### src/rtl/complete_queue.sv
// -----------------------------------------------------------------------------
// complete_queue
//
// Producer end of the `complete` broadcast. Finished results from NUM_FU
// functional units are accepted through a valid/ready handshake, buffered in
// an in-order circular FIFO and broadcast up to WIDTH per cycle from
// registered outputs to the reservation stations, ROB and map table.
// A flush squashes every buffered and in-flight completion.
//
// Handshake: an FU transfers a result in a cycle where fu_valid[i] and
// fu_ready[i] are both high. fu_ready[i] depends only on queue state, flush,
// reset and the valid bits of lower-index FUs, never on fu_valid[i] itself.
// The cdb side has no backpressure: each lane is valid for exactly one cycle
// per completion.
//
// Optional feature macro: COMPLETE_QUEUE_BYPASS_EN
//   defined   -> when the queue is empty and not flushing, up to WIDTH accepted
//                results load the cdb registers directly (1-cycle latency).
//   undefined -> every result goes through the FIFO (2-cycle latency).
//
// Ports:
//   clock         rising-edge clock
//   reset         asynchronous active-high reset
//   flush         squash all buffered / in-flight completions
//   fu_valid      [NUM_FU]  FU presents a result
//   fu_ready      [NUM_FU]  queue accepts that FU's result this cycle
//   fu_dst        [NUM_FU]  destination physical register
//   fu_rob_idx    [NUM_FU]  ROB index
//   fu_exc_valid  [NUM_FU]  result raised an exception
//   fu_exc        [NUM_FU]  exception cause
//   cdb           complete.cq modport: valid, dst, rob_idx, exc_valid, exc
// -----------------------------------------------------------------------------

package complete_pkg;
    typedef logic [5:0] phy_reg_t;
    typedef logic [4:0] rob_idx_t;
    typedef logic [3:0] exc_t;
endpackage

// Completion broadcast bundle, WIDTH lanes.
interface complete
    import complete_pkg::*;
#(
    parameter int WIDTH = 3
);
    logic [WIDTH-1:0] valid;
    phy_reg_t         dst       [WIDTH];
    rob_idx_t         rob_idx   [WIDTH];
    logic [WIDTH-1:0] exc_valid;
    exc_t             exc       [WIDTH];

    modport cq (output valid, dst, rob_idx, exc_valid, exc);
    modport rs (input  valid, dst, rob_idx, exc_valid, exc);
endinterface

module complete_queue
    import complete_pkg::*;
#(
    parameter int WIDTH  = 3,
    parameter int NUM_FU = 4,
    parameter int DEPTH  = 8
) (
    input  logic              clock,
    input  logic              reset,
    input  logic              flush,
    input  logic [NUM_FU-1:0] fu_valid,
    output logic [NUM_FU-1:0] fu_ready,
    input  phy_reg_t          fu_dst       [NUM_FU],
    input  rob_idx_t          fu_rob_idx   [NUM_FU],
    input  logic [NUM_FU-1:0] fu_exc_valid,
    input  exc_t              fu_exc       [NUM_FU],
    complete.cq               cdb
);

    localparam int PW = (DEPTH > 1) ? $clog2(DEPTH) : 1;
    localparam int CW = $clog2(DEPTH + 1);

    typedef logic [PW-1:0] ptr_t;
    typedef logic [CW-1:0] cnt_t;

    // FIFO storage (no reset needed: only entries between head and tail are read)
    phy_reg_t ent_dst  [DEPTH];
    rob_idx_t ent_rob  [DEPTH];
    logic     ent_excv [DEPTH];
    exc_t     ent_exc  [DEPTH];

    ptr_t head;
    ptr_t tail;
    cnt_t count;

    // Registered broadcast outputs
    logic [WIDTH-1:0] valid_r;
    phy_reg_t         dst_r  [WIDTH];
    rob_idx_t         rob_r  [WIDTH];
    logic [WIDTH-1:0] excv_r;
    exc_t             exc_r  [WIDTH];

    // Per-cycle control
    cnt_t              free;
    cnt_t              rank   [NUM_FU];
    logic [NUM_FU-1:0] accept;
    cnt_t              acc_n;
    cnt_t              pop_n;
    cnt_t              byp_n;
    cnt_t              push_n;

    // Next-lane values
    logic [WIDTH-1:0] lane_ld;
    phy_reg_t         lane_dst  [WIDTH];
    rob_idx_t         lane_rob  [WIDTH];
    logic [WIDTH-1:0] lane_excv;
    exc_t             lane_exc  [WIDTH];

    assign free = cnt_t'(DEPTH) - count;

    // rank[i] = number of lower-index FUs presenting a result. Because ready is
    // "free > rank", the accepted FUs always form a prefix of the valid ones, so
    // rank[i] is also the accepted FU's slot offset from tail.
    always_comb begin
        cnt_t seen;
        seen  = '0;
        acc_n = '0;
        for (int i = 0; i < NUM_FU; i++) begin
            rank[i]     = seen;
            fu_ready[i] = !reset && !flush && (free > seen);
            accept[i]   = fu_valid[i] && fu_ready[i];
            if (fu_valid[i]) seen = seen + cnt_t'(1);
            if (accept[i]) acc_n = acc_n + cnt_t'(1);
        end
    end

    assign pop_n = (count > cnt_t'(WIDTH)) ? cnt_t'(WIDTH) : count;

`ifdef COMPLETE_QUEUE_BYPASS_EN
    // Bypass only when the FIFO is empty, so pop_n is zero and lanes are free.
    assign byp_n = (count == '0 && !flush)
                   ? ((acc_n > cnt_t'(WIDTH)) ? cnt_t'(WIDTH) : acc_n)
                   : '0;
`else
    assign byp_n = '0;
`endif

    assign push_n = acc_n - byp_n;

    always_comb begin
        for (int k = 0; k < WIDTH; k++) begin
            lane_ld[k]   = 1'b0;
            lane_dst[k]  = dst_r[k];
            lane_rob[k]  = rob_r[k];
            lane_excv[k] = excv_r[k];
            lane_exc[k]  = exc_r[k];
            if (cnt_t'(k) < pop_n) begin
                lane_ld[k]   = 1'b1;
                lane_dst[k]  = ent_dst[head + ptr_t'(k)];
                lane_rob[k]  = ent_rob[head + ptr_t'(k)];
                lane_excv[k] = ent_excv[head + ptr_t'(k)];
                lane_exc[k]  = ent_exc[head + ptr_t'(k)];
            end
            for (int i = 0; i < NUM_FU; i++) begin
                if (accept[i] && rank[i] == cnt_t'(k) && rank[i] < byp_n) begin
                    lane_ld[k]   = 1'b1;
                    lane_dst[k]  = fu_dst[i];
                    lane_rob[k]  = fu_rob_idx[i];
                    lane_excv[k] = fu_exc_valid[i];
                    lane_exc[k]  = fu_exc[i];
                end
            end
        end
    end

    // Pointers, occupancy and broadcast registers
    always_ff @(posedge clock or posedge reset) begin
        if (reset) begin
            head    <= '0;
            tail    <= '0;
            count   <= '0;
            valid_r <= '0;
            excv_r  <= '0;
            for (int k = 0; k < WIDTH; k++) begin
                dst_r[k] <= '0;
                rob_r[k] <= '0;
                exc_r[k] <= '0;
            end
        end else if (flush) begin
            // Squash: whatever was popped this cycle is dropped; payload fields hold.
            head    <= '0;
            tail    <= '0;
            count   <= '0;
            valid_r <= '0;
        end else begin
            head    <= head + ptr_t'(pop_n);
            tail    <= tail + ptr_t'(push_n);
            count   <= count + push_n - pop_n;
            valid_r <= lane_ld;
            for (int k = 0; k < WIDTH; k++) begin
                if (lane_ld[k]) begin
                    dst_r[k]  <= lane_dst[k];
                    rob_r[k]  <= lane_rob[k];
                    excv_r[k] <= lane_excv[k];
                    exc_r[k]  <= lane_exc[k];
                end
            end
        end
    end

    // FIFO writes; accept is already low under reset and flush.
    always_ff @(posedge clock) begin
        for (int i = 0; i < NUM_FU; i++) begin
            if (accept[i] && rank[i] >= byp_n) begin
                ent_dst[tail + ptr_t'(rank[i] - byp_n)]  <= fu_dst[i];
                ent_rob[tail + ptr_t'(rank[i] - byp_n)]  <= fu_rob_idx[i];
                ent_excv[tail + ptr_t'(rank[i] - byp_n)] <= fu_exc_valid[i];
                ent_exc[tail + ptr_t'(rank[i] - byp_n)]  <= fu_exc[i];
            end
        end
    end

    assign cdb.valid     = valid_r;
    assign cdb.dst       = dst_r;
    assign cdb.rob_idx   = rob_r;
    assign cdb.exc_valid = excv_r;
    assign cdb.exc       = exc_r;

endmodule

### src/flat_wrapper.sv
// flat-port wrapper written by rule: the top's interface ports become plain ports
module complete_queue_flat import complete_pkg::*;
#(
    parameter int WIDTH  = 3,
    parameter int NUM_FU = 4,
    parameter int DEPTH  = 8
)
  (clock, reset, flush, fu_valid, fu_ready, fu_dst, fu_rob_idx, fu_exc_valid, fu_exc, cdb_valid, cdb_dst, cdb_rob_idx, cdb_exc_valid, cdb_exc);
  complete #(.WIDTH(WIDTH)) cdb_i ();
  input  logic clock;
  input  logic reset;
  input  logic flush;
  input  logic [NUM_FU-1:0] fu_valid;
  output logic [NUM_FU-1:0] fu_ready;
  input  phy_reg_t fu_dst[NUM_FU];
  input  rob_idx_t fu_rob_idx[NUM_FU];
  input  logic [NUM_FU-1:0] fu_exc_valid;
  input  exc_t fu_exc[NUM_FU];
  output wire logic [$bits(cdb_i.valid)-1:0] cdb_valid;
  output wire logic [$bits(cdb_i.dst)-1:0] cdb_dst;
  output wire logic [$bits(cdb_i.rob_idx)-1:0] cdb_rob_idx;
  output wire logic [$bits(cdb_i.exc_valid)-1:0] cdb_exc_valid;
  output wire logic [$bits(cdb_i.exc)-1:0] cdb_exc;
  assign cdb_valid = cdb_i.valid;
  assign cdb_dst = {>>{cdb_i.dst}};
  assign cdb_rob_idx = {>>{cdb_i.rob_idx}};
  assign cdb_exc_valid = cdb_i.exc_valid;
  assign cdb_exc = {>>{cdb_i.exc}};
  complete_queue #(.WIDTH(WIDTH), .NUM_FU(NUM_FU), .DEPTH(DEPTH)) u_core (.clock(clock), .reset(reset), .flush(flush), .fu_valid(fu_valid), .fu_ready(fu_ready), .fu_dst(fu_dst), .fu_rob_idx(fu_rob_idx), .fu_exc_valid(fu_exc_valid), .fu_exc(fu_exc), .cdb(cdb_i));
endmodule
### config.mk
export PLATFORM = ihp-sg13g2
export DESIGN_NAME = complete_queue_flat
export DESIGN_NICKNAME = d
export VERILOG_FILES = /design/src/rtl/complete_queue.sv /design/src/flat_wrapper.sv
export SDC_FILE = /design/constraint.sdc
export NUM_CORES = 1
export LEC_CHECK = 0
export ABC_AREA = 1
export BUFFER_PORTS_ARGS = -buffer_cell sg13g2_buf_4
export CAP_MARGIN = 20
export CELL_PAD_IN_SITES_DETAIL_PLACEMENT = 1
export CELL_PAD_IN_SITES_GLOBAL_PLACEMENT = 2
export CORE_MARGIN = 35
export CORE_UTILIZATION = 34
export DETAILED_ROUTE_END_ITERATION = 8
export GPL_TIMING_DRIVEN = 0
export PLACE_DENSITY = 0.87
export SLEW_MARGIN = 20
export SYNTH_ARGS = -nofsm -noshare
export SYNTH_HDL_FRONTEND = slang
export SYNTH_SLANG_ARGS = --single-unit
export TNS_END_PERCENT = 20
### constraint.sdc
create_clock -name clock -period 1.6 [get_ports clock]
set_input_delay 0.16 -clock clock [delete_from_list [all_inputs] [get_ports clock]]
set_output_delay 0.16 -clock clock [all_outputs]
set_load 0.02 [all_outputs]
Word-level counts from Yosys, hierarchy flattened --
Memory sizes are Yosys's and may differ from the RTL's. A register that Yosys moved wholly into a read port is not among the register bits. Index checks and enable logic that the tools add are counted.
Word-level totals: flip-flop bits (word level) 13, memory bits (writable) 128, bits of input ports 71, memories kept 4
Cells by class: $add $sub $neg 15, order comparisons 14, equality and inequality tests 6, multiplexer cells 32, bitwise gates (word level) 1, reductions and logical operators 41
Memories:
- u_core.ent_dst | depth 8, bits a word 6, read ports 3, clocked after memory_dff 3, wr ports 4, RTL line complete_queue.sv:82 | phy_reg_t ent_dst [DEPTH];
- u_core.ent_rob | depth 8, bits a word 5, read ports 3, clocked after memory_dff 3, wr ports 4, RTL line complete_queue.sv:83 | rob_idx_t ent_rob [DEPTH];
- u_core.ent_exc | depth 8, bits a word 4, read ports 3, clocked after memory_dff 3, wr ports 4, RTL line complete_queue.sv:85 | exc_t ent_exc [DEPTH];
- u_core.ent_excv | depth 8, bits a word 1, read ports 3, clocked after memory_dff 3, wr ports 4, RTL line complete_queue.sv:84 | logic ent_excv [DEPTH];
Operators with widths (number):
- 1-bit logical AND | 30
- 4-bit two-way mux | 7
- 1-bit two-way mux | 22
- 3-bit adder | 4
- 4-bit by 1-bit adder with 4-bit output (second input constant) | 3
- 4-bit logical NOT | 3
- 4-bit nonzero test | 3
- 3-bit two-way mux | 3
- 3-bit AND reduction | 3
- 4-bit by 1-bit == test with 1-bit output (second input constant) | 2
- 4-bit by 2-bit == test with 1-bit output (second input constant) | 2
- 4-bit by 1-bit greater-or-equal comparator with 1-bit output (second input constant) | 2
- 4-bit greater-than comparator | 2
- 1-bit by 4-bit < comparator with 1-bit output (first input constant) | 2
- 4-bit by 1-bit < comparator with 1-bit output (second input constant) | 2
- 1-bit by 1-bit adder with 2-bit output (second input constant) | 2
- 4-bit adder | 1
- 4-bit by 1-bit greater-than comparator with 1-bit output | 1
- 4-bit by 1-bit greater-than comparator with 1-bit output (second input constant) | 1
- 4-bit by 2-bit greater-than comparator with 1-bit output (second input constant) | 1
- 2-bit by 4-bit < comparator with 1-bit output (first input constant) | 1
- 4-bit subtractor | 1
- 4-bit subtractor (first input constant) | 1
- 3-bit by 1-bit adder with 3-bit output | 1
- 8 further kinds | 9

Longest topological paths before layout --
Gate-level depths: netlist of run 1.
word-level depth 14, gate-level depth with buffers 20

Worst setup path after synthesis of run 1 --
Ideal clock, no wire load.
path type flip-flop to flip-flop, from reg u_core.count[1], to reg u_core.count[3], arrival time 1.520 ns, required time 1.482 ns, path slack -0.038 ns, cell stages (with the launch flop) 17, period minus slack after synthesis 1.638 ns, cell sequence dfrbpq_1 -> buf_8 -> nor2_2 -> nand3_1 -> and2_1 -> buf_2 -> nand3_1 -> buf_8 -> nand3_1 -> nand2_2 -> xnor2_1 -> nor2b_2 -> nor2_2 -> nand2_2 -> nand2_1 -> nand2_2 -> nor2b_2
On the way: word-level cells in the longest chain between the ends 14, elaborated cells between the ends (all ways) 25, classes of those cells add/sub: 6; order compare: 5; mux: 6; reduce/logical: 8
Ends and longest elaborated chain:
- start: declaration | RTL line complete_queue.sv:89 | cnt_t count;
- start signal: assignment | RTL line complete_queue.sv:193 | count <= count + push_n - pop_n;
- 4-bit subtractor * | RTL line complete_queue.sv:114 | assign free = cnt_t'(DEPTH) - count;
- 4-bit by 1-bit greater-than comparator with 1-bit output * | RTL line complete_queue.sv:125 | fu_ready[i] = !reset && !flush && (free > seen);
- 1-bit logical AND * | RTL line complete_queue.sv:125
- via fu_ready[0] | RTL line flat_wrapper.sv:14 | output logic [NUM_FU-1:0] fu_ready;
- 1-bit logical AND * | RTL line complete_queue.sv:126 | accept[i] = fu_valid[i] && fu_ready[i];
- 1-bit two-way mux * | RTL line complete_queue.sv:128 | if (accept[i]) acc_n = acc_n + cnt_t'(1);
- 1-bit by 1-bit adder with 2-bit output | RTL line complete_queue.sv:128
- 4-bit two-way mux * | RTL line complete_queue.sv:128
- 4-bit by 1-bit adder with 4-bit output | RTL line complete_queue.sv:128
- 4-bit two-way mux * | RTL line complete_queue.sv:128
- 4-bit by 1-bit adder with 4-bit output | RTL line complete_queue.sv:128
- 4-bit two-way mux * | RTL line complete_queue.sv:128
- 4-bit adder * | RTL line complete_queue.sv:193
- 4-bit subtractor * | RTL line complete_queue.sv:193
- 4-bit two-way mux * | RTL line complete_queue.sv:184 | end else if (flush) begin
Mark *: on every way through the listed nets, which the timed path passes. The rest lies on a longest branch.

==> Implementation_results.wiki, run 1 <==
{| class="wikitable"
! Metric !! Value
|-
| Setup slack of the worst register-to-register path || -370 ps
|-
| Hold-critical path depth || 4
|-
| Switching fraction of total power || 0.3588
|-
| Setup Total Neg Slack || -34590 ps
|-
| Pint || 16.95 mW
|-
| Achievable frequency || 506.5 MHz
|-
| Number of tap cells inserted || 0
|-
| Sequential share of power || 0.398
|-
| Chip height || 345.3 um
|-
| Reg2reg start || u_core.count[1]
|-
| Reg-to-reg critical path endpoint || u_core.ent_dst[6][0]
|-
| Proportion of netlist area held by the largest area contributor || 0.3595
|-
| # Max-Cap Violations || 0
|-
| Worst-path maximum fanout || 8
|-
| First-pass detailed-route iteration total || 5
|-
| Final worst-path setup slack || -374.4 ps
|-
| Sink Count || 189
|-
| Status || finished, violations left
|-
| Category of the critical setup timing path || register to register
|-
| Synth top area cells || dfrbpq_1, nand2_1, o21ai_1
|-
| Post-Route Skew || 10.72 ps
|-
| Floorplan core area || between 0.07 and 0.08 mm2
|-
| Relative area change from synthesis to final layout || 34.24%
|-
| Crit-path slowest cell || dfrbpq_1
|-
| Final WL || 108100 um
|-
| FP Rows || between 70 and 80
|-
| Required arrival time at the worst endpoint || 1860 ps
|-
| Path category of the worst min-delay check || input port to register
|-
| Number of design-rule violations left by the first detailed-router iteration || 1458
|-
| Antenna violations before repair || 0
|-
| Clock transition time at the flip-flop clock pins of the worst setup and hold paths || roughly 30 ps
|-
| Switching Power || 9.487 mW
|-
| Max rail drop VDD || 19350 uV
|-
| Total die area || 0.1192 mm2
|-
| Critical path launch point type || register
|-
| Mapped Avg Cell Area || 12.24 um2
|-
| Count of distinct cell types in the synthesized netlist || 32
|-
| Sequential-to-total area share from yosys stat || 0.3595
|-
| X dimension of the die || 345.3 um
|-
| Cell accounting for the most synthesized area || dfrbpq_1
|-
| Number of port buffers || 88
|-
| Total number of H-tree levels || 5
|-
| RSZ-0062 raised after global routing || true
|-
| Diode count || 0
|-
| Largest stage delay, worst path || 190 ps
|-
| Metal4 Wirelength || 13200 um
|-
| Number of DRC violations after detailed routing || 0
|-
| Total routed wire length on the Metal2 layer || roughly 48000 um
|-
| WL/cell || 41.41 um
|-
| Routed Metal3 length || 46680 um
|-
| Critical Path Most Common Cell || buf_8
|-
| Standby leakage power || 2509 nW
|-
| Crit path cell chain || buf_8, nor2_2, nand3_1, buf_2, and2_1, nand3_1, buf_8, nor2_2, buf_1, nand2_2, buf_8, buf_8, o21ai_1, a21oi_1, a21oi_1, a22oi_1, o21ai_1
|-
| Share of total power in combinational logic || 0.428
|-
| Final count of hold timing violations || 0
|-
| Number of filler instances in the final layout || 5413
|-
| Clock root cell || buf_8
|-
| Number of global-route vias before repair || 17140
|-
| Overall Power || 26.44 mW
|-
| Worst hold path startpoint || fu_exc[6]
|-
| Transition time of the tightest slew-check pin || ~280 ps
|-
| HPWL after DPL || 90450 um
|-
| Syn Inst Count || 2104
|-
| Pin count of the biggest net entering global routing || 17
|-
| Violations in the final reports || max-fanout violations, negative setup slack
|-
| Endpoint of the worst hold path || u_core.ent_exc[1][2]
|-
| Top-level port count || 126
|-
| Pwr dens || 764.7 mW/mm2
|-
| Worst Hold Slack || 71.77 ps
|-
| Final period util || 1.234
|-
| First-pass GRT wire length || 146000 um
|-
| Final setup violation count || 135
|-
| # nets final || 2680
|-
| Portion of total power attributed to the clock network || 0.174
|-
| Global-route usage over all layers || 0.1133
|-
| Number of max-fanout violations in the final report || 1
|-
| Bufs and invs on worst path || 6
|-
| Buffer depth of the longest clock path || 3
|-
| Warnings from Yosys || 1
|-
| Number of cells traversed by the worst register-to-register path || 17
|-
| CTS tree || built
|-
| Routed via count divided by cell count || 6.718
|-
| Residual antenna-violating net count after detailed routing || 0
|-
| Top cell family by delay on the critical path || buffers and inverters
|-
| Total via count in the routed design || 17530
|-
| Total of flip-flops plus latches after synthesis || 189
|-
| CTS buffer count || a little under 50
|-
| Worst slew slack as a fraction of its limit || 0.8887
|-
| Weighted congestion reported at the end of routability-driven placement || 0.5122
|-
| Starting density of the core || 0.3441
|-
| Fraction of layout cells with a size suffix above 1 || 0.2138
|-
| Number of max-slew violations in the final report || 0
|-
| Combined area of all synthesized cells || 0.02576 mm2
|-
| Clock insertion delay at the later pin of the skew report || 390 ps
|-
| Sort of element at the end of the critical path || register
|-
| Sum of overflow across all layers after global routing || 0
|-
| Crit path time final || 1974 ps
|-
| Data arrival time of the critical path || 2240 ps
|}
-- flip-flops by register name (all words and copies together), names as in the netlist --
register / cells
u_core.ent_excv: 8
u_core.cdb.exc: 12
u_core.cdb.valid: 3
u_core.ent_rob: 40
u_core.count: 4
u_core.cdb.dst: 18
u_core.ent_dst: 48
u_core.cdb.rob_idx: 15
u_core.cdb.exc_valid: 3
u_core.tail: 3
u_core.head: 3
u_core.ent_exc: 32
-- metrics by stage --
| step | instances | area (um2) | setup slack [ps] | utilization |
|---|---|---|---|---|
| CTS | 2550 | 32580 | -382.6 | 0.4352 |
| global placement | 2319 | 27970 | -404.7 | 0.3736 |
| detailed placement | 2464 | 29020 | -927.9 | 0.3877 |
| finish | 2610 | 34580 | -374.4 | 0.4620 |
| global route | 2610 | 34580 | -495.5 | 0.4620 |
| floorplan | 2231 | 26690 | 5.930 | - |
-- cell type report --
cell class,instances,area (um2),area share
inverter,163,987.0,0.02854
clock inverter,3,16.33,0.0004722
tie,128,929.0,0.02686
multi-input combinational,1541,14030,0.4058
clock buffer,49,1504,0.04350
timing repair buffer,333,4941,0.1429
sequential,189,9259,0.2677
buffer,204,2912,0.08421
-- kinds of logic (layout without fill, tap and decap cells) --
group           Yosys count  in the layout  share of synthesized area
simple gates            846            846                     0.2573
buf+inv                 373            752                     0.1114
compound gates          652            652                     0.2435
mux                      27             27                    0.01902
xor+xnor                 16             16                   0.009017
other cells               1            128                  0.0002818
flops                   189            189                     0.3595
-- cells in the mapped netlist, drive strengths merged --
master,n
a21o,16
a21oi,166
a221oi,21
a22oi,101
and2,8
and3,1
buf,210
dfrbpq,189
inv,163
mux2,27
nand2,585
nand2b,4
nand3,132
nand3b,4
nand4,20
nor2,75
nor2b,9
nor3,6
nor4,2
o21ai,348
tiehi,1
xnor2,14
xor2,2
-- power by group through the flow --
stage               combinational, mW  clock [mW]  sequential [mW]
global route                     12.2        4.80             10.7
floorplan                        5.52           0             10.3
detailed placement               9.80           0             10.5
CTS                              10.4        4.59             10.5
finish                           11.3        4.59             10.5
global placement                 8.83           0             10.4
-- what timing repair did --
action	CTS	global route
endpoints found under the setup margin	185	186
hold buffers	3	0
pin swaps	60	97
setup buffers	35	63
hold endpoints to repair	4	0
resized for setup	304	257
-- per-layer routing --
layer / track usage / vias up / share of wire
Metal1: - / 8095 / -
Metal2: 0.2647 / 8340 / 0.45
Metal3: 0.1765 / 1074 / 0.43
Metal4: 0.02267 / 25 / 0.12
Metal5: 0 / - / 0.00082
-- worst register-to-register path: stages, from the launching register on --
cell and delay, ps:
dfrbpq_1 190, buf_8 80, nor2_2 40, nand3_1 70, buf_2 100, and2_1 110
nand3_1 120, buf_8 110, nor2_2 90, buf_1 100, nand2_2 110, buf_8 120
buf_8 80, o21ai_1 60, a21oi_1 60, a21oi_1 150, a22oi_1 190, o21ai_1 70
-- cells in the final DEF (no fill, tap or decap), types with 3 or more instances in the layout --
cell | netlist | routed
nand2_1 | 573 | 523
o21ai_1 | 348 | 348
dfrbpq_1 | 189 | 189
buf_1 | 119 | 174
buf_4 | 29 | 163
inv_1 | 150 | 139
a21oi_1 | 165 | 132
nand3_1 | 132 | 132
tiehi | 1 | 128
buf_8 | 7 | 110
a22oi_1 | 101 | 101
buf_2 | 55 | 85
nand2_2 | 12 | 62
nor2_1 | 67 | 57
buf_16 | 0 | 51
a21oi_2 | 1 | 34
mux2_1 | 27 | 27
a221oi_1 | 21 | 21
nand4_1 | 20 | 20
nor2_2 | 8 | 18
inv_2 | 10 | 17
a21o_1 | 16 | 16
xnor2_1 | 14 | 14
inv_4 | 3 | 8
and2_1 | 8 | 7
nor3_1 | 6 | 6
nor2b_2 | 5 | 6
nand3b_1 | 4 | 4
nand2b_1 | 4 | 3
nor2b_1 | 4 | 3
dlygate4sd3_1 | 0 | 3
-- worst max path at each step --
stage | startpoint | end | slack (ps) | depth (start not counted)
floorplan | u_core.count[1] | u_core.count[3] | 6 | 16
global placement | u_core.count[1] | u_core.ent_dst[4][2] | -400 | 17
detailed placement | u_core.tail[0] | u_core.ent_dst[4][2] | -930 | 17
CTS | u_core.count[0] | u_core.ent_exc[2][0] | -380 | 16
global route | u_core.count[1] | u_core.ent_excv[4] | -500 | 18
finish | u_core.count[1] | u_core.ent_dst[6][0] | -370 | 17
(Power assumes the default switching activity.)
==> inputs of run 2 (changes only) <==
- PLACE_DENSITY: 0.87 -> 0.78
==> run 2 against run 1 <==
Net effect: the flow still finishes with violations (max-fanout violations, negative setup slack); maximum frequency down 0.66%; clock power fell by 1%; global-route usage increased by 0.16 points; sequential power about the same; combinational power about the same; design area shrank 1.8%; sequential share of layout area is 0.51 points higher; clock skew is 8.7 ps higher; non-clock buffer count is 17 lower; largest power group unchanged.
==> Implementation_results.wiki, run 2 (synthesized netlist as in run 1, its figures left out) <==
{| class="wikitable"
! Metric !! Value
|-
| Switching fraction of total power || 0.3589 (about the same)
|-
| Transition time of the tightest slew-check pin || 295.3 ps (+16.31 ps)
|-
| X dimension of the die || 345.3 um (unchanged)
|-
| Portion of total power attributed to the clock network || 0.172 (-0.002)
|-
| Antenna violations before repair || 0 (unchanged)
|-
| Critical path launch point type || register
|-
| Routed Metal3 length || 47810 um (+2.4%)
|-
| Final count of hold timing violations || 0 (unchanged)
|-
| Number of cells traversed by the worst register-to-register path || 15 (-2)
|-
| Worst-path maximum fanout || 8 (unchanged)
|-
| # Max-Cap Violations || 0 (unchanged)
|-
| Final WL || 108200 um (+0.13%)
|-
| Final period util || 1.242 (+0.008178)
|-
| Number of DRC violations after detailed routing || 0 (unchanged)
|-
| Sequential share of power || 0.399 (about the same)
|-
| Relative area change from synthesis to final layout || 31.83%
|-
| Top-level port count || 126 (unchanged)
|-
| Sum of overflow across all layers after global routing || 0 (unchanged)
|-
| Clock transition time at the flip-flop clock pins of the worst setup and hold paths || 30 ps (about the same)
|-
| Area of the multi-input gates || 0.01396 mm2 (-0.53%)
|-
| Violations in the final reports || max-fanout violations, negative setup slack
|-
| # nets final || 2663 (-0.63%)
|-
| Total area of sequential cells || 0.009264 mm2 (about the same)
|-
| WL/cell || 41.73 um (+0.79%)
|-
| Commonest cells after routing, fill and taps aside || nand2_1, o21ai_1, dfrbpq_1, buf_4, buf_1
|-
| Number of filler instances in the final layout || 5449 (+0.67%)
|-
| Switching Power || 9.453 mW (-0.36%)
|-
| Clock root cell || buf_8
|-
| FP Rows || 72 (unchanged)
|-
| Crit path time final || 1987 ps (+13.08 ps)
|-
| Starting density of the core || 0.3441 (unchanged)
|-
| Residual antenna-violating net count after detailed routing || 0 (unchanged)
|-
| HPWL after DPL || 92400 um (+2.2%)
|-
| Required arrival time at the worst endpoint || 1860 ps (about the same)
|-
| Number of port buffers || 88 (unchanged)
|-
| Sort of element at the end of the critical path || register
|-
| First-pass detailed-route iteration total || 5 (unchanged)
|-
| Hold-critical path depth || 4 (unchanged)
|-
| Chip height || 345.3 um (unchanged)
|-
| CTS buffer count || 49 (unchanged)
|-
| Achievable frequency || 503.2 MHz (-0.66%)
|-
| Number of global-route vias before repair || 17090 (-0.27%)
|-
| Total via count in the routed design || 17310 (-1.3%)
|-
| Post-Route Skew || 19.41 ps (+8.691 ps)
|-
| Max FFs per register || 48 (unchanged)
|-
| Path category of the worst min-delay check || input port to register
|-
| Max rail drop VDD || 33230 uV (+72%)
|-
| Commonest non-fill, non-tap cell in the layout || nand2_1
|-
| Data arrival time of the critical path || 2250 ps (about the same)
|-
| Floorplan core area || 0.07485 mm2 (unchanged)
|-
| Number of design-rule violations left by the first detailed-router iteration || 1496 (+2.6%)
|-
| Pint || 16.89 mW (-0.38%)
|-
| Global-route usage over all layers || 0.1149 (+0.001559)
|-
| Buffer depth of the longest clock path || 3 (unchanged)
|-
| Pin count of the biggest net entering global routing || 17 (unchanged)
|-
| Weighted congestion reported at the end of routability-driven placement || 0.5092 (-0.59%)
|-
| Number of max-fanout violations in the final report || 1 (unchanged)
|-
| RSZ-0062 raised after global routing || true
|-
| First-pass GRT wire length || 146300 um (+0.25%)
|-
| Metal4 Wirelength || 10990 um (-17%)
|-
| Total routed wire length on the Metal2 layer || 49270 um (+2.4%)
|-
| Total die area || 0.1192 mm2 (unchanged)
|-
| Sink Count || 189 (unchanged)
|-
| Routed via count divided by cell count || 6.677 (-0.61%)
|-
| Worst slew slack as a fraction of its limit || 0.8822 (-0.006503)
|-
| Status || finished, violations left
|-
| Utilization after layout || 0.4537 (-0.008290)
|-
| CTS tree || built
|-
| Standby leakage power || 2547 nW (+1.5%)
|-
| Number of max-slew violations in the final report || 0 (unchanged)
|-
| Number of tap cells inserted || 0 (unchanged)
|-
| Final worst-path setup slack || -387.5 ps (-13.08 ps)
|-
| Diode count || 0 (unchanged)
|-
| Clock insertion delay at the later pin of the skew report || 390 ps (about the same)
|-
| Fraction of layout cells with a size suffix above 1 || 0.2079 (-0.005926)
|-
| Pwr dens || 775.7 mW/mm2 (+1.4%)
|-
| Total number of H-tree levels || 5 (unchanged)
|-
| Worst slack after detailed placement || -990.7 ps (-62.81 ps)
|-
| Final setup violation count || 152 (+13%)
|-
| Share of total power in combinational logic || 0.429 (about the same)
|-
| Highest metal layer with signal wires || Metal5
|-
| Category of the critical setup timing path || register to register
|}
-- run 2: changes by cell type in the layout (fill, tap and decap cells not counted), sizes merged --
cell	delta
buf	-16
dlygate4sd3	-1
-- run 2: cell type report --
class	count	share of cell area
flip-flops and latches	189	0.2728
tie cells	128	0.02735
multi-input cells	1541	0.4110
clock inverters	3	0.0004808
inverters	163	0.02869
plain buffers	205	0.07897
repair buffers	315	0.1364
clock buffers	49	0.04429
-- run 2: power by group through the flow --
stage                     logic, mW  clock network, mW  registers [mW]
after floorplan                5.52                  0            10.3
after global placement         8.98                  0            10.5
after detailed placement       9.90                  0            10.5
after CTS                      10.6               4.54            10.5
after global routing           12.2               4.75            10.7
final                          11.3               4.54            10.5
-- run 2: repair_timing --
action,in CTS,in global routing
pin swaps,54,103
gates resized for setup,334,182
endpoints found under the setup margin,185,186
cloned,0,0
setup buffers,30,53
hold buffers,2,0
endpoints found under the hold margin,4,0
-- run 2: critical path, stage by stage (launching register included) --
cell	delay, ps
dfrbpq_2	230
nor2_2	70
nand3_1	70
buf_2	100
and2_1	110
buf_8	80
nand3_1	110
buf_8	110
nor2_2	110
and2_2	220
buf_8	110
buf_16	70
o21ai_1	130
o21ai_1	170
nand2_2	110
o21ai_1	50
-- run 2: worst paths after layout --
kind	from	endpoint	slack, ps
setup / recovery	u_core.count[1]	u_core.ent_dst[2][5]	-390
hold / removal	fu_exc[6]	u_core.ent_exc[1][2]	90
setup reg to reg	u_core.count[1]	u_core.ent_dst[2][5]	-390
hold reg to reg	u_core.cdb.exc[5]	u_core.cdb.exc[5]	290
max in group asynchronous	reset	u_core.cdb.rob_idx[14]	890
min in group asynchronous	reset	u_core.cdb.rob_idx[5]	400
-- run 2: stage by stage --
step	std cells	instance area [um2]	total power, mW	hold WS [ps]	setup TNS (ps)
floorplan	2231	26690	15.82	290.6	0
global placement	2319	27970	19.43	282.5	-67770
detailed placement	2465	29030	20.40	285.5	-109280
CTS	2547	32440	25.60	46.90	-42880
global route	2593	33960	27.60	63.16	-60860
finish	2593	33960	26.34	87.69	-39160
-- run 2: per-layer routing --
metal | vias to the layer above | global-route usage
Metal3 | 986 | 0.1830
Metal2 | 8231 | 0.2698
Metal5 | - | 0
Metal1 | 8068 | -
Metal4 | 28 | 0.01647
==> inputs of run 3 (changes only) <==
- ABC_AREA: 1 -> default
- PLACE_DENSITY: 0.78 -> 0.69
- clock period: 1.6 -> 2.2 ns (I/O delays scaled with it)
==> run 3 against run 2 <==
Net effect: the run ends with max-fanout violations unresolved; critical path type unchanged; sequential share of layout area rose by 3.5 points; largest power group is now sequential cells; clock-buffer cell count did not move; sequential power fell by 31%; largest cell class unchanged; maximum frequency fell by 6.8%.
==> Implementation_results.wiki, run 3 <==
{| class="wikitable"
! Metric !! Value
|-
| Status || finished, violations left
|-
| Violations in the final reports || max-fanout violations
|-
| Number of port buffers || 58 (-34%)
|-
| Final WL || 80100 um (-26%)
|-
| Hold buffer count at CTS || 0 (-2)
|-
| Buffer depth of the longest clock path || 3 (unchanged)
|-
| Achievable frequency || 468.7 MHz (-6.8%)
|-
| Total of flip-flops plus latches after synthesis || 189 (unchanged)
|-
| Synth top area cells || dfrbpq_1, mux2_1, mux4_1
|-
| Pin count of the biggest net entering global routing || 17 (unchanged)
|-
| Number of filler instances in the final layout || 5058 (-7.2%)
|-
| HPWL after DPL || 68340 um (-26%)
|-
| Number of cells traversed by the worst register-to-register path || 17 (+2)
|-
| CTS tree || built
|-
| FP Rows || 71 (-1.4%)
|-
| Clock transition time at the flip-flop clock pins of the worst setup and hold paths || 30 ps (about the same)
|-
| Global-route usage over all layers || 0.08732 (-0.02754)
|-
| # nets final || 1931 (-27%)
|-
| Required arrival time at the worst endpoint || 2470 ps (+610 ps)
|-
| First-pass detailed-route iteration total || 5 (unchanged)
|-
| WL/cell || 43.04 um (+3.1%)
|-
| CTS buffer count || 49 (unchanged)
|-
| X dimension of the die || 344.6 um (-0.20%)
|-
| Post-placement cell area || 0.02808 mm2 (-3.3%)
|-
| Number of max-fanout violations in the final report || 1 (unchanged)
|-
| Worst-path maximum fanout || 8 (unchanged)
|-
| Post-route cell area || 0.03005 mm2 (-12%)
|-
| Sink Count || 189 (unchanged)
|-
| Residual antenna-violating net count after detailed routing || 0 (unchanged)
|-
| Pwr dens || 554.2 mW/mm2 (-29%)
|-
| Path category of the worst min-delay check || input port to register
|-
| Most numerous cell in the Yosys netlist || mux2_1
|-
| Proportion of netlist area held by the largest area contributor || 0.3613 (+0.001817)
|-
| Max rail drop VDD || 18480 uV (-44%)
|-
| Clock insertion delay at the later pin of the skew report || 390 ps (about the same)
|-
| Floorplan core area || 0.07356 mm2 (-1.7%)
|-
| Sort of element at the end of the critical path || register
|-
| Area of the multi-input gates || 0.01411 mm2 (+1.1%)
|-
| Starting density of the core || 0.3485 (+0.004318)
|-
| Number of DRC violations after detailed routing || 0 (unchanged)
|-
| Worst slew slack as a fraction of its limit || 0.8209 (-0.06131)
|-
| Chip height || 344.6 um (-0.20%)
|-
| Number of max-slew violations in the final report || 0 (unchanged)
|-
| Fraction of layout cells with a size suffix above 1 || 0.1284 (-0.07944)
|-
| Number of design-rule violations left by the first detailed-router iteration || 693 (-54%)
|-
| Weighted congestion reported at the end of routability-driven placement || 0.5075 (-0.33%)
|-
| Final count of hold timing violations || 0 (unchanged)
|-
| Combined area of all synthesized cells || 0.02563 mm2 (-0.50%)
|-
| Standby leakage power || 2753 nW (+8.1%)
|-
| Commonest cells after routing, fill and taps aside || mux2_1, nand2_1, buf_1, dfrbpq_1, tiehi
|-
| Global Route Metal4 Usage || 0.0004258 (-0.01604)
|-
| Final setup violation count || 0 (-100%)
|-
| Diode count || 0 (unchanged)
|-
| Global Route Metal2 Usage || 0.1894 (-0.08039)
|-
| Total number of H-tree levels || 5 (unchanged)
|-
| XOR/XNOR Fraction of Synth Area || 0.01076 (+0.001745)
|-
| # Max-Cap Violations || 0 (unchanged)
|-
| Data arrival time of the critical path || 2400 ps (+150 ps)
|-
| Hold-critical path depth || 3 (-1)
|-
| Main combinational cell family by area after synthesis || multiplexers
|-
| Final period util || 0.9698 (-0.2723)
|-
| Category of the critical setup timing path || register to register
|-
| Sum of overflow across all layers after global routing || 0 (unchanged)
|-
| Dominant synthesized flop cell || dfrbpq_1
|-
| Routed via count divided by cell count || 6.561 (-1.7%)
|-
| Top-level port count || 126 (unchanged)
|-
| Final worst-path setup slack || 66.38 ps (+453.9 ps)
|-
| Commonest non-fill, non-tap cell in the layout || mux2_1
|-
| Total via count in the routed design || 12210 (-29%)
|-
| Transition time of the tightest slew-check pin || 449.0 ps (+153.7 ps)
|-
| Area share of and/or/nand/nor cells after synthesis || 0.1665 (-0.09074)
|-
| Clock root cell || buf_8
|-
| Multiplexer share of the synthesized area || 0.2799 (+0.2609)
|-
| Antenna violations before repair || 1 (+1)
|-
| Synth cell count leaders || mux2_1, nand2_1, dfrbpq_1, buf_1, a22oi_1
|-
| Post-Route Skew || 7.372 ps (-12.04 ps)
|-
| Number of global-route vias before repair || 13350 (-22%)
|-
| Post-synthesis compound-gate area fraction || 0.09271 (-0.1508)
|-
| Number of tap cells inserted || 0 (unchanged)
|-
| RSZ-0062 raised after global routing || false
|-
| Cell accounting for the most synthesized area || dfrbpq_1
|-
| Sequential-to-total area share from yosys stat || 0.3613 (+0.001817)
|-
| Critical path launch point type || register
|-
| First-pass GRT wire length || 112900 um (-23%)
|-
| Relative area change from synthesis to final layout || 17.24%
|-
| Total die area || 0.1187 mm2 (-0.40%)
|-
| Syn Inst Count || 1507 (-28%)
|-
| Total area of sequential cells || 0.009259 mm2 (about the same)
|-
| Max FFs per register || 48 (unchanged)
|-
| Count of distinct cell types in the synthesized netlist || 39 (+22%)
|-
| Worst slack after detailed placement || -542.9 ps (+447.8 ps)
|-
| Crit path time final || 2134 ps (+146.1 ps)
|-
| Busiest layer in global routing || Metal2
|-
| Worst Hold Slack || 53.48 ps (-34.21 ps)
|-
| Mapped Avg Cell Area || 17.01 um2 (+39%)
|-
| Grt Metal3 use || 0.1615 (-0.02153)
|-
| Warnings from Yosys || 1 (unchanged)
|}
## run 3: worst max-delay path, cell delays in order, from the launching register on
cell      delay, ps
dfrbpq_1        180
buf_8            70
buf_4            90
nor2b_2          80
a21o_1          140
buf_8           100
inv_16           30
buf_8            80
and3_1          100
buf_8            80
buf_8            80
nand2b_1         40
buf_4           120
buf_1           180
buf_4           190
mux2_1          180
mux2_1          150
mux2_1          130
## run 3: cell families after synthesis
| group | Yosys count |
|---|---|
| mux | 325 |
| buf+inv | 225 |
| flops | 189 |
| simple gates | 517 |
| xor+xnor | 19 |
| other cells | 1 |
| compound gates | 231 |
## run 3: area by class of cell
cell class / instances / share of cell area
inverter: 11 / 0.003200
clock inverter: 3 / 0.0005434
timing repair buffer: 175 / 0.06285
tie: 128 / 0.03091
clock buffer: 49 / 0.05005
multi-input combinational: 1092 / 0.4695
sequential: 189 / 0.3081
buffer: 214 / 0.07481
## run 3: through the flow
step           total power, mW  TNS, ps  cells  utilization
3_3_place_gp             13.08        0   1692       0.3724
4_1_cts                  16.74        0   1842       0.4043
2_1_floorplan            11.13        0   1634            -
5_1_grt                  17.51        0   1861       0.4085
6_report                 16.65        0   1861       0.4085
3_5_place_dp             13.36   -28460   1786       0.3817
## run 3: metal layers
metal	wire length, um	share of wire
Metal2	37790	0.47
Metal3	40870	0.51
Metal4	1404	0.018
Metal5	34	0.00042
## run 3: repair_timing
item                                    in CTS  in global routing
pin swaps                                    4                 14
setup buffers                                4                 19
endpoints found under the setup margin     104                 80
gates resized for setup                     32                 37
## run 3: final timing paths
| kind | end | startpoint | slack [ps] |
|---|---|---|---|
| max in group asynchronous | u_core.cdb.exc[7] | reset | 1270 |
| worst max register to register | u_core.ent_rob[4][4] | u_core.count[2] | 70 |
| worst max-delay path | u_core.ent_rob[4][4] | u_core.count[2] | 70 |
| min in group asynchronous | u_core.cdb.dst[3] | reset | 370 |
| worst min-delay path | u_core.head[0] | flush | 50 |
| worst min register to register | u_core.cdb.dst[9] | u_core.cdb.dst[9] | 310 |
## run 3: where the power goes
part / switching (mW) / internal [mW]
logic: 2.77 / 3.30
registers: 0.817 / 6.44
clock network: 1.15 / 2.17
total: 4.75 / 11.9
